File: config.mk
export PLATFORM = ihp-sg13g2
export DESIGN_NAME = vga_timing_gen
export DESIGN_NICKNAME = d
export VERILOG_FILES = /design/src/rtl/vga_timing_gen.sv
export SDC_FILE = /design/constraint.sdc
export NUM_CORES = 1
export LEC_CHECK = 0
export ABC_AREA = 1
export ABC_CLOCK_PERIOD_IN_PS = 2700
export BUFFER_PORTS_ARGS = -buffer_cell sg13g2_buf_4
export CAP_MARGIN = 5
export CORE_AREA = 35 35 154 157
export CTS_CLUSTER_DIAMETER = 50
export DETAILED_ROUTE_END_ITERATION = 8
export DIE_AREA = 0 0 189 192
export SLEW_MARGIN = 20
export SYNTH_ARGS = -nofsm -noshare
export SYNTH_HDL_FRONTEND = slang
export SYNTH_SLANG_ARGS = --single-unit
File: constraint.sdc
create_clock -name Master_Clock_In -period 2.7 [get_ports Master_Clock_In]
set_input_delay 0.27 -clock Master_Clock_In [delete_from_list [all_inputs] [get_ports Master_Clock_In]]
set_output_delay 0.27 -clock Master_Clock_In [all_outputs]
set_load 0.05 [all_outputs]
File: src/rtl/vga_timing_gen.sv
// VGA raster timing generator: single clock domain with an internal pixel-tick enable.
// Presents (h,v) decode on registered sync/enable/value outputs plus line/frame strobes.
module vga_timing_gen #(
  parameter int unsigned CLK_DIV  = 4,
  parameter int unsigned H_ACTIVE = 640,
  parameter int unsigned H_FP     = 16,
  parameter int unsigned H_SYNC   = 96,
  parameter int unsigned H_BP     = 48,
  parameter int unsigned V_ACTIVE = 480,
  parameter int unsigned V_FP     = 10,
  parameter int unsigned V_SYNC   = 2,
  parameter int unsigned V_BP     = 33,
  parameter bit          H_POL    = 1'b0,
  parameter bit          V_POL    = 1'b0,
  parameter int unsigned CNT_W    = 10,
  parameter int unsigned FRAME_W  = 8
) (
  input  logic               Master_Clock_In,
  input  logic               Reset_N_In,
  output logic               Pix_Tick_Out,
  output logic               Sync_Horiz_Out,
  output logic               Sync_Vert_Out,
  output logic               Disp_Ena_Out,
  output logic [CNT_W-1:0]   Val_Col_Out,
  output logic [CNT_W-1:0]   Val_Row_Out,
  output logic               Line_Start_Out,
  output logic               Frame_Start_Out,
  output logic [FRAME_W-1:0] Frame_Count_Out
);

  localparam int unsigned H_TOTAL = H_ACTIVE + H_FP + H_SYNC + H_BP;
  localparam int unsigned V_TOTAL = V_ACTIVE + V_FP + V_SYNC + V_BP;
  localparam int unsigned DIV_W   = (CLK_DIV > 1) ? $clog2(CLK_DIV) : 1;

  localparam logic [DIV_W-1:0] DIV_LAST = DIV_W'(CLK_DIV - 1);
  localparam logic [CNT_W-1:0] H_LAST   = CNT_W'(H_TOTAL - 1);
  localparam logic [CNT_W-1:0] V_LAST   = CNT_W'(V_TOTAL - 1);
  localparam logic [CNT_W-1:0] H_VIS    = CNT_W'(H_ACTIVE);
  localparam logic [CNT_W-1:0] V_VIS    = CNT_W'(V_ACTIVE);
  localparam logic [CNT_W-1:0] H_SS     = CNT_W'(H_ACTIVE + H_FP);
  localparam logic [CNT_W-1:0] H_SE     = CNT_W'(H_ACTIVE + H_FP + H_SYNC);
  localparam logic [CNT_W-1:0] V_SS     = CNT_W'(V_ACTIVE + V_FP);
  localparam logic [CNT_W-1:0] V_SE     = CNT_W'(V_ACTIVE + V_FP + V_SYNC);

  logic [DIV_W-1:0]   div_q, div_d;
  logic [CNT_W-1:0]   h_q, h_d, v_q, v_d;
  logic [CNT_W-1:0]   col_q, col_d, row_q, row_d;
  logic               de_q, de_d, hs_q, hs_d, vs_q, vs_d;
  logic               ls_q, ls_d, fs_q, fs_d;
  logic [FRAME_W-1:0] fc_q, fc_d;
  logic               first_q, first_d;
  logic               tick, visible, h_act, v_act, at_origin;

  always_comb begin
    tick      = (div_q == DIV_LAST);
    visible   = (h_q < H_VIS) && (v_q < V_VIS);
    h_act     = (h_q >= H_SS) && (h_q < H_SE);
    v_act     = (v_q >= V_SS) && (v_q < V_SE);
    at_origin = (h_q == '0) && (v_q == '0);

    div_d   = tick ? '0 : div_q + DIV_W'(1);
    h_d     = h_q;
    v_d     = v_q;
    de_d    = de_q;
    col_d   = col_q;
    row_d   = row_q;
    hs_d    = hs_q;
    vs_d    = vs_q;
    ls_d    = 1'b0;
    fs_d    = 1'b0;
    fc_d    = fc_q;
    first_d = first_q;

    if (tick) begin
      de_d  = visible;
      col_d = visible ? h_q : '0;
      row_d = visible ? v_q : '0;
      hs_d  = h_act ? H_POL : ~H_POL;
      vs_d  = v_act ? V_POL : ~V_POL;
      ls_d  = (h_q == '0);
      fs_d  = at_origin;
      // The first origin after reset starts frame 0 rather than completing one.
      if (at_origin) begin
        if (first_q) begin
          first_d = 1'b0;
        end else begin
          fc_d = fc_q + FRAME_W'(1);
        end
      end
      if (h_q == H_LAST) begin
        h_d = '0;
        v_d = (v_q == V_LAST) ? '0 : v_q + CNT_W'(1);
      end else begin
        h_d = h_q + CNT_W'(1);
      end
    end
  end

  always_ff @(posedge Master_Clock_In) begin
    if (!Reset_N_In) begin
      div_q   <= '0;
      h_q     <= '0;
      v_q     <= '0;
      de_q    <= 1'b0;
      col_q   <= '0;
      row_q   <= '0;
      hs_q    <= ~H_POL;
      vs_q    <= ~V_POL;
      ls_q    <= 1'b0;
      fs_q    <= 1'b0;
      fc_q    <= '0;
      first_q <= 1'b1;
    end else begin
      div_q   <= div_d;
      h_q     <= h_d;
      v_q     <= v_d;
      de_q    <= de_d;
      col_q   <= col_d;
      row_q   <= row_d;
      hs_q    <= hs_d;
      vs_q    <= vs_d;
      ls_q    <= ls_d;
      fs_q    <= fs_d;
      fc_q    <= fc_d;
      first_q <= first_d;
    end
  end

  assign Pix_Tick_Out    = tick;
  assign Sync_Horiz_Out  = hs_q;
  assign Sync_Vert_Out   = vs_q;
  assign Disp_Ena_Out    = de_q;
  assign Val_Col_Out     = col_q;
  assign Val_Row_Out     = row_q;
  assign Line_Start_Out  = ls_q;
  assign Frame_Start_Out = fs_q;
  assign Frame_Count_Out = fc_q;

endmodule

File: ihp-sg13g2_excerpts/config.mk
# Some lines of ihp-sg13g2/config.mk
# A value set with ?= is a default, which the design's own settings replace.
export DONT_USE_CELLS += \
sg13g2_lgcp_1 \
sg13g2_sighold \
sg13g2_slgcp_1 \
sg13g2_dfrbp_2
export IO_PLACER_V ?= Metal2
export IO_PLACER_H ?= Metal3
export CORE_MARGIN ?= 17.5
export PLACE_DENSITY ?= 0.65
export MIN_ROUTING_LAYER    ?= Metal2
export MAX_ROUTING_LAYER    ?= Metal5
File: ihp-sg13g2_excerpts/tech.lef
# Some lines of ihp-sg13g2/lef/sg13g2_tech.lef
LAYER Metal1
  TYPE ROUTING ;
  DIRECTION HORIZONTAL ;
  PITCH 0.42 ;
  WIDTH 0.16 ;
END Metal1
LAYER Metal2
  TYPE ROUTING ;
  DIRECTION VERTICAL ;
  PITCH 0.48 ;
  WIDTH 0.20 ;
END Metal2
LAYER Metal3
  TYPE ROUTING ;
  DIRECTION HORIZONTAL ;
  PITCH 0.42 ;
  WIDTH 0.20 ;
END Metal3
LAYER Metal4
  TYPE ROUTING ;
  DIRECTION VERTICAL ;
  PITCH 0.48 ;
  WIDTH 0.20 ;
END Metal4
LAYER Metal5
  TYPE ROUTING ;
  DIRECTION HORIZONTAL ;
  PITCH 0.42 ;
  WIDTH 0.20 ;
END Metal5
# Some lines of ihp-sg13g2/lef/sg13g2_stdcell.lef
SITE CoreSite
  CLASS CORE ;
  SIZE 0.48 BY 3.78 ;
END CoreSite
File: ihp-sg13g2_excerpts/setRC.tcl
# Some lines of ihp-sg13g2/setRC.tcl
# Resistance in kohm and capacitance in pF, per um of wire. Final timing uses extracted values instead.
set_layer_rc -layer Metal2 -resistance 2.53519E-03 -capacitance 1.69121E-04
set_layer_rc -layer Metal3 -resistance 1.54329E-03 -capacitance 1.82832E-04
set_layer_rc -layer Metal4 -resistance 6.31424E-04 -capacitance 1.66454E-04
set_layer_rc -layer Metal5 -resistance 6.84051E-04 -capacitance 8.57431E-05
set_wire_rc -signal -resistance 2.07259E-03 -capacitance 1.73072E-04
set_wire_rc -clock -resistance 2.48603E-03 -capacitance 1.44812E-04
File: ihp-sg13g2_excerpts/cells.lib
/* Excerpt of the cell library that the flow read, with its values unchanged. It holds, for a
   selection of cell families, the type with the most instances after synthesis. Some cells of the
   worst setup path after synthesis are included. Some of that path's arcs have their delay table,
   in full. Further tables are examples, with their first few index points only. Everything else is
   left out. */
/* ihp-sg13g2/lib/sg13g2_stdcell_typ_1p20V_25C.lib */
library (sg13g2_stdcell_typ_1p20V_25C) {
  delay_model : table_lookup;
  capacitive_load_unit (1,pf);
  leakage_power_unit : "1pW";
  time_unit : "1ns";
  voltage_unit : "1V";
  input_threshold_pct_fall : 50;
  input_threshold_pct_rise : 50;
  nom_temperature : 25;
  nom_voltage : 1.2;
  output_threshold_pct_fall : 50;
  output_threshold_pct_rise : 50;
  slew_lower_threshold_pct_fall : 20;
  slew_lower_threshold_pct_rise : 20;
  slew_upper_threshold_pct_fall : 80;
  slew_upper_threshold_pct_rise : 80;
  operating_conditions (sg13g2_stdcell_typ_1p20V_25C) {
    process : 1;
    temperature : 25;
    voltage : 1.2;
  }
  lu_table_template (TIMING_DELAY_7x7ds1) {
    variable_1 : input_net_transition;
    variable_2 : total_output_net_capacitance;
  }
  power_lut_template (passive_POWER_7x1ds1) {
    variable_1 : input_transition_time;
  }
  cell (sg13g2_dfrbpq_1) {
    area : 48.9888;
    cell_leakage_power : 510.516;
    pin (Q) {
      direction : "output";
      function : "IQ";
    }
    pin (CLK) {
      direction : "input";
      capacitance : 0.00276968;
      internal_power () {
        rise_power (passive_POWER_7x1ds1) {
          index_1 ("0.0186, 0.0966, 0.174");
          values ( \
            "0.0110468, 0.0106605, 0.0106869" \
          );
        }
      }
    }
    pin (D) {
      direction : "input";
      capacitance : 0.00141962;
    }
    pin (RESET_B) {
      direction : "input";
      capacitance : 0.00508666;
    }
    ff (IQ,IQN) {
      clear : "RESET_B'";
      clocked_on : "CLK";
      next_state : "D";
    }
  }
  cell (sg13g2_inv_1) {
    area : 5.4432;
    cell_leakage_power : 63.0032;
    pin (Y) {
      direction : "output";
      function : "!(A)";
    }
    pin (A) {
      direction : "input";
      capacitance : 0.00286745;
    }
  }
  cell (sg13g2_nand2_1) {
    area : 7.2576;
    cell_leakage_power : 81.2456;
    pin (Y) {
      direction : "output";
      function : "!(A*B)";
    }
    pin (A) {
      direction : "input";
      capacitance : 0.00288593;
    }
    pin (B) {
      direction : "input";
      capacitance : 0.00297812;
    }
  }
  cell (sg13g2_nand3_1) {
    area : 9.072;
    pin (Y) {
      direction : "output";
      function : "!(A*B*C)";
      timing () {
        related_pin : "B";
        timing_sense : negative_unate;
        timing_type : combinational;
        cell_fall (TIMING_DELAY_7x7ds1) {
          index_1 ("0.0186, 0.0966, 0.174, 0.3294, 0.6408, 1.263, 2.5074");
          index_2 ("0.001, 0.0234, 0.039, 0.0648, 0.108, 0.18, 0.3");
          values ( \
            "0.0533148, 0.188643, 0.281644, 0.435409, 0.692412, 1.12095, 1.83511", \
            "0.0793009, 0.223065, 0.316535, 0.470481, 0.727995, 1.15692, 1.87092", \
            "0.0964369, 0.254611, 0.349713, 0.504202, 0.761771, 1.19054, 1.9057", \
            "0.119542, 0.308527, 0.411013, 0.569884, 0.82877, 1.25777, 1.97299", \
            "0.151558, 0.395689, 0.514605, 0.689952, 0.960926, 1.39386, 2.10871", \
            "0.19783, 0.52577, 0.675432, 0.886294, 1.19177, 1.65365, 2.38264", \
            "0.268195, 0.709684, 0.911292, 1.18024, 1.55747, 2.09096, 2.88425" \
          );
        }
      }
    }
    pin (A) {
      direction : "input";
      capacitance : 0.00287977;
    }
    pin (B) {
      direction : "input";
      capacitance : 0.00300949;
    }
    pin (C) {
      direction : "input";
      capacitance : 0.00297917;
    }
  }
  cell (sg13g2_nor2_1) {
    area : 7.2576;
    cell_leakage_power : 82.9235;
    pin (Y) {
      direction : "output";
      function : "!(A+B)";
    }
    pin (A) {
      direction : "input";
      capacitance : 0.00304068;
    }
    pin (B) {
      direction : "input";
      capacitance : 0.00291906;
    }
  }
  cell (sg13g2_nor2b_1) {
    area : 9.072;
    pin (Y) {
      direction : "output";
      function : "!(A+!B_N)";
      timing () {
        related_pin : "A";
        timing_sense : negative_unate;
        timing_type : combinational;
        cell_rise (TIMING_DELAY_7x7ds1) {
          index_1 ("0.0186, 0.0966, 0.174, 0.3294, 0.6408, 1.263, 2.5074");
          index_2 ("0.001, 0.0234, 0.039, 0.0648, 0.108, 0.18, 0.3");
          values ( \
            "0.035322, 0.168088, 0.258256, 0.406608, 0.655046, 1.06863, 1.75833", \
            "0.0582541, 0.20336, 0.293643, 0.442558, 0.691437, 1.1055, 1.79641", \
            "0.0706163, 0.236802, 0.328509, 0.477004, 0.725775, 1.13966, 1.83025", \
            "0.0874777, 0.29499, 0.396034, 0.549591, 0.798989, 1.21307, 1.90281", \
            "0.110197, 0.382883, 0.507566, 0.682776, 0.945476, 1.363, 2.05223", \
            "0.139934, 0.503086, 0.664438, 0.88547, 1.19399, 1.64713, 2.34657", \
            "0.178388, 0.659803, 0.878622, 1.17002, 1.56731, 2.11396, 2.89765" \
          );
        }
      }
    }
    pin (A) {
      direction : "input";
      capacitance : 0.00292348;
    }
    pin (B_N) {
      direction : "input";
      capacitance : 0.00226593;
    }
  }
  cell (sg13g2_o21ai_1) {
    area : 9.072;
    cell_leakage_power : 126.64;
    pin (Y) {
      direction : "output";
      function : "!((A1+A2)*B1)";
    }
    pin (A1) {
      direction : "input";
      capacitance : 0.00337155;
    }
    pin (A2) {
      direction : "input";
      capacitance : 0.0033406;
    }
    pin (B1) {
      direction : "input";
      capacitance : 0.00320963;
    }
  }
}
The excerpt's cells in the synthesized netlist --
Cells by type:
- dfrbpq_1 | count 55, total area 2694.4 um^2
- nand2_1 | count 51, total area 370.1 um^2
- nor2_1 | count 46, total area 333.8 um^2
- inv_1 | count 44, total area 239.5 um^2
- o21ai_1 | count 24, total area 217.7 um^2
- nand3_1 | count 15, total area 136.1 um^2
- nor2b_1 | count 9, total area 81.6 um^2
- other types (19) | count 71, total area 722.1 um^2
- total | count 315, total area 4795.4 um^2

Cell delays on the worst setup path before layout --
OpenSTA, ideal clock, no wires.
Launch: kind register to register, launch clock arrival 0.0000 ns
Arcs:
- dfrbpq_1 | pins CLK -> Q, edge in and out rise -> rise, input slew 0.0000 ns, load capacitance 0.0613 pF, cell delay 0.3180 ns, arrival at the output 0.3180 ns
- nand2_1 | pins A -> Y, edge in and out rise -> fall, input slew 0.2551 ns, load capacitance 0.0089 pF, cell delay 0.1301 ns, arrival at the output 0.4481 ns
- nor2b_1 | pins A -> Y, edge in and out fall -> rise, input slew 0.1012 ns, load capacitance 0.0058 pF, cell delay 0.0906 ns, arrival at the output 0.5388 ns
- nand3_1 | pins A -> Y, edge in and out rise -> fall, input slew 0.0808 ns, load capacitance 0.0051 pF, cell delay 0.0906 ns, arrival at the output 0.6294 ns
- nor2b_1 | pins A -> Y, edge in and out fall -> rise, input slew 0.0927 ns, load capacitance 0.0062 pF, cell delay 0.0907 ns, arrival at the output 0.7201 ns
- nand3_1 | pins B -> Y, edge in and out rise -> fall, input slew 0.0821 ns, load capacitance 0.0057 pF, cell delay 0.1042 ns, arrival at the output 0.8243 ns
- nand2_1 | pins A -> Y, edge in and out fall -> rise, input slew 0.0866 ns, load capacitance 0.0029 pF, cell delay 0.0482 ns, arrival at the output 0.8725 ns
- nand2_1 | pins A -> Y, edge in and out rise -> fall, input slew 0.0365 ns, load capacitance 0.0028 pF, cell delay 0.0435 ns, arrival at the output 0.9160 ns
- nor2b_1 | pins A -> Y, edge in and out fall -> rise, input slew 0.0429 ns, load capacitance 0.0014 pF, cell delay 0.0450 ns, arrival at the output 0.9610 ns
At the end point: data arrival time 0.9610 ns, data required time 2.5791 ns, slack 1.6182 ns

==> results.py <==
metrics = {
    "power_and_ir_drop": {
        "power.internal_mw": 1.248,
        "pwr-share-seq_pct": 75.8,
        "p_sw_share_pct": 15.15,
        "power_density_nw_per_um2": 252.7,
        "vdd_drop_max_mv": 3.547,
        "power_switching_uw": 223.0,
        "p_leak_nw": 520.7,
        "pwr-share-comb_pct": 4.1,
        "p_clk_share_pct": 20.0,
    },
    "flow_run": {
        "maxCapViolCount": 0,
    },
    "die": {
        "die_area_um2": 36290,
        "coreArea_um2": 13890,
        "chipWidth_um": 189,
        "rows": 31,
        "ios": 36,
        "die_y_um": 192,
        "start_util_pct": 34.52,
        "nWellTaps": 0,
    },
    "synthesis": {
        "netlist_area_um2": 4795,
        "syn_area_per_cell_um2": 15.22,
        "synth_cell_types": 26,
        "ys_ff_latch": 55,
        "ys.warnings.count": 1,
        "yosysSeqAreaShare_pct": 56.19,
        "syn_inst": 315,
    },
    "worst_setup_path": {
        "cp_common_cell": "nor2_1",
        "endpoint_kind": "flip-flop",
        "cp_max_fo": 8,
        "crit_required_ns": 2.81,
        "cpMaxStageDelayCell": "dfrbpq_1",
        "r2r_slack_ns": 1.49,
        "cp-start-kind": "flip-flop",
        "critical_path_buf_inv_count": 2,
        "r2r_end": "v_q[8]$_SDFFE_PN0P_",
        "crit_family": "simple AND/OR/NAND/NOR gates",
        "r2r-start": "h_q[0]$_SDFFE_PN0P_",
        "cp_cell_sequence": "nand2_2 > nor2_1 > nand3_1 > nor2_2 > buf_1 > inv_4 > nor2b_1 > a21oi_1 > nor2_1",
        "crit_type": "flip-flop to flip-flop",
        "arrival_ns": 1.33,
        "slowest_delay_ns": 0.23,
        "reg2reg_depth": 9,
    },
    "finish": {
        "antenna_cells": 0,
        "final_nets": 419,
        "drive_gt1_share_pct": 12.98,
        "layout_common_cells": "dfrbpq_1 (55), tiehi (55), nand2_1 (51), nor2_1 (46), inv_1 (45)",
        "area_delta_synth_final_pct": 21.42,
    },
    "clock_tree": {
        "cts_tree": "built",
        "cts_root_buf": "buf_4",
        "clk_pin_slew_ns": 0.05,
        "hold_buffers": 0,
        "htreeDepth": 3,
        "cts_setup_buffers": 0,
        "clk_latency_ns": 0.24,
        "cts_inserted_buffers": 9,
        "cts_resized": 0,
        "cts.sinks": 55,
        "cts_buffer_depth": 2,
    },
    "placement": {
        "globalplace.congestion": 0.5121,
        "dp_hpwl_mm": 7.032,
        "portBuffers": 34,
    },
    "sta": {
        "hold_viol_final": 0,
        "relSlewSlack_pct": 89.48,
        "fmax_mhz": 825.6,
        "report.final.slew_viol_count": 0,
        "hold_ws_ns": 0.1900,
        "clock_skew_ns": 0.01040,
        "tightestPinTransition_ns": 0.2638,
        "tns_ns": 0,
        "rsz0062_at_grt": "no",
        "period_minus_slack_ns": 1.211,
        "finalSetupViolations": 0,
        "min_period_over_period_pct": 44.86,
        "drv_fanout": 0,
    },
    "global_route": {
        "grt.overflow.total": 0,
        "grt_first_pass_wirelength_mm": 13.95,
        "grt_max_degree": 9,
        "grt_pass1_vias": 2192,
        "grt_usage_pct": 3.384,
        "grt_antenna_before_repair": 0,
    },
    "route": {
        "drtIter0Drc": 57,
        "wl_per_cell_um": 21.03,
        "vias_per_cell": 5.123,
        "postRouteAntennaNets": 0,
        "drt-pass1-iter-count": 4,
        "remaining_drc_errors": 0,
        "vias": 2131,
        "drt_wl_total_mm": 8.750,
    },
    "hold_path": {
        "holdPathStages": 3,
        "hp-class": "input port to flip-flop",
        "hold_end": "Frame_Count_Out[7]$_SDFFE_PN0P_",
        "worstHoldStart": "Reset_N_In",
    },
    "run_status": {
        "outcome": "finished clean",
    },
}
==> cell type report <==
type,instances,area [µm²]
clock buffer,9,130.6
clock inverter,1,5.443
fill,893,8070
inverter,46,261.3
multi-input combinational,206,1765
sequential,55,2694
tie,56,406.4
timing repair buffer,43,558.8
==> how the worst max path moves through the flow <==
stage,startpoint,end,slack (ns),cells past startpoint
global placement,Reset_N_In,h_q[5]$_SDFFE_PN0P_,1.45,7
CTS,h_q[8]$_SDFFE_PN0P_,Val_Col_Out[4]$_SDFFE_PN0P_,1.48,8
floorplan,Frame_Count_Out[0]$_SDFFE_PN0P_,Frame_Count_Out[7]$_SDFFE_PN0P_,1.62,8
detailed placement,Reset_N_In,h_q[5]$_SDFFE_PN0P_,1.46,7
global route,h_q[9]$_SDFFE_PN0P_,v_q[3]$_SDFFE_PN0P_,1.33,9
finish,h_q[0]$_SDFFE_PN0P_,v_q[8]$_SDFFE_PN0P_,1.49,9
==> metal layers <==
metal | vias up | global-route usage [%] | routed length [µm]
Metal2 | 922 | 8.214 | 4630
Metal5 | - | 0 | 0
Metal3 | 13 | 5.590 | 4043
Metal1 | 1196 | - | -
Metal4 | 0 | 0 | 76
==> worst min-delay path, cell delays in order <==
cell     delay [ns]
buf_4          0.07
nand2_1        0.04
nor2b_1        0.03
==> flip-flops by register name, indices dropped and copies added (netlist names) <==
| name | cells |
|---|---|
| Frame_Count_Out | 8 |
| v_q | 10 |
| h_q | 10 |
| div_q | 2 |
| Sync_Vert_Out | 1 |
| Frame_Start_Out | 1 |
| Val_Row_Out | 9 |
| first_q | 1 |
| Disp_Ena_Out | 1 |
| Val_Col_Out | 10 |
| Sync_Horiz_Out | 1 |
| Line_Start_Out | 1 |
==> Yosys cell counts <==
cell type	instances	area [µm²]
a21o_1	2	25.40
a21oi_1	17	154.2
a22oi_1	2	21.70
and2_1	2	18.14
buf_1	5	36.29
buf_8	1	23.59
dfrbpq_1	55	2694
inv_1	44	239.5
inv_4	2	21.77
nand2_1	51	370.1
nand2_2	2	21.77
nand2b_1	3	27.22
nand3_1	15	136.1
nand3b_1	3	38.10
nand4_1	4	43.55
nor2_1	46	333.8
nor2_2	5	54.43
nor2b_1	9	81.65
nor2b_2	1	12.70
nor3_1	14	127.0
nor3_2	1	16.33
nor4_1	2	21.77
o21ai_1	24	217.7
tiehi	1	7.258
tielo	1	7.258
xnor2_1	3	43.55
==> power by group through the flow <==
stage,Combinational [mW],Sequential (mW),Clock (mW)
after global routing,0.0683,1.11,0.340
after detailed placement,0.0602,1.13,0
after global placement,0.0598,1.13,0
after floorplan,0.0405,1.13,0
final,0.0609,1.12,0.295
after CTS,0.0603,1.11,0.311
==> cells by family (layout without fill, tap and decap cells) <==
kind of cell / count (synthesis) / in the layout / synth area share [%]
simple gates: 158 / 158 / 27.17
flops: 55 / 55 / 56.19
buf+inv: 52 / 99 / 6.697
compound gates: 45 / 45 / 8.739
xor+xnor: 3 / 3 / 0.9081
other cells: 2 / 56 / 0.3027
==> per-stage QoR <==
stage | instances | total power [mW] | utilization, % | instance area [µm²] | setup slack (ns)
2_1_floorplan | 369 | 1.175 | - | 5187 | 1.618
3_3_place_gp | 406 | 1.191 | 40.93 | 5686 | 1.453
3_5_place_dp | 406 | 1.192 | 40.93 | 5686 | 1.460
4_1_cts | 416 | 1.487 | 41.91 | 5822 | 1.482
5_1_grt | 416 | 1.523 | 41.91 | 5822 | 1.331
6_report | 416 | 1.471 | 41.91 | 5822 | 1.489
Power figures use the tool's default switching activity.
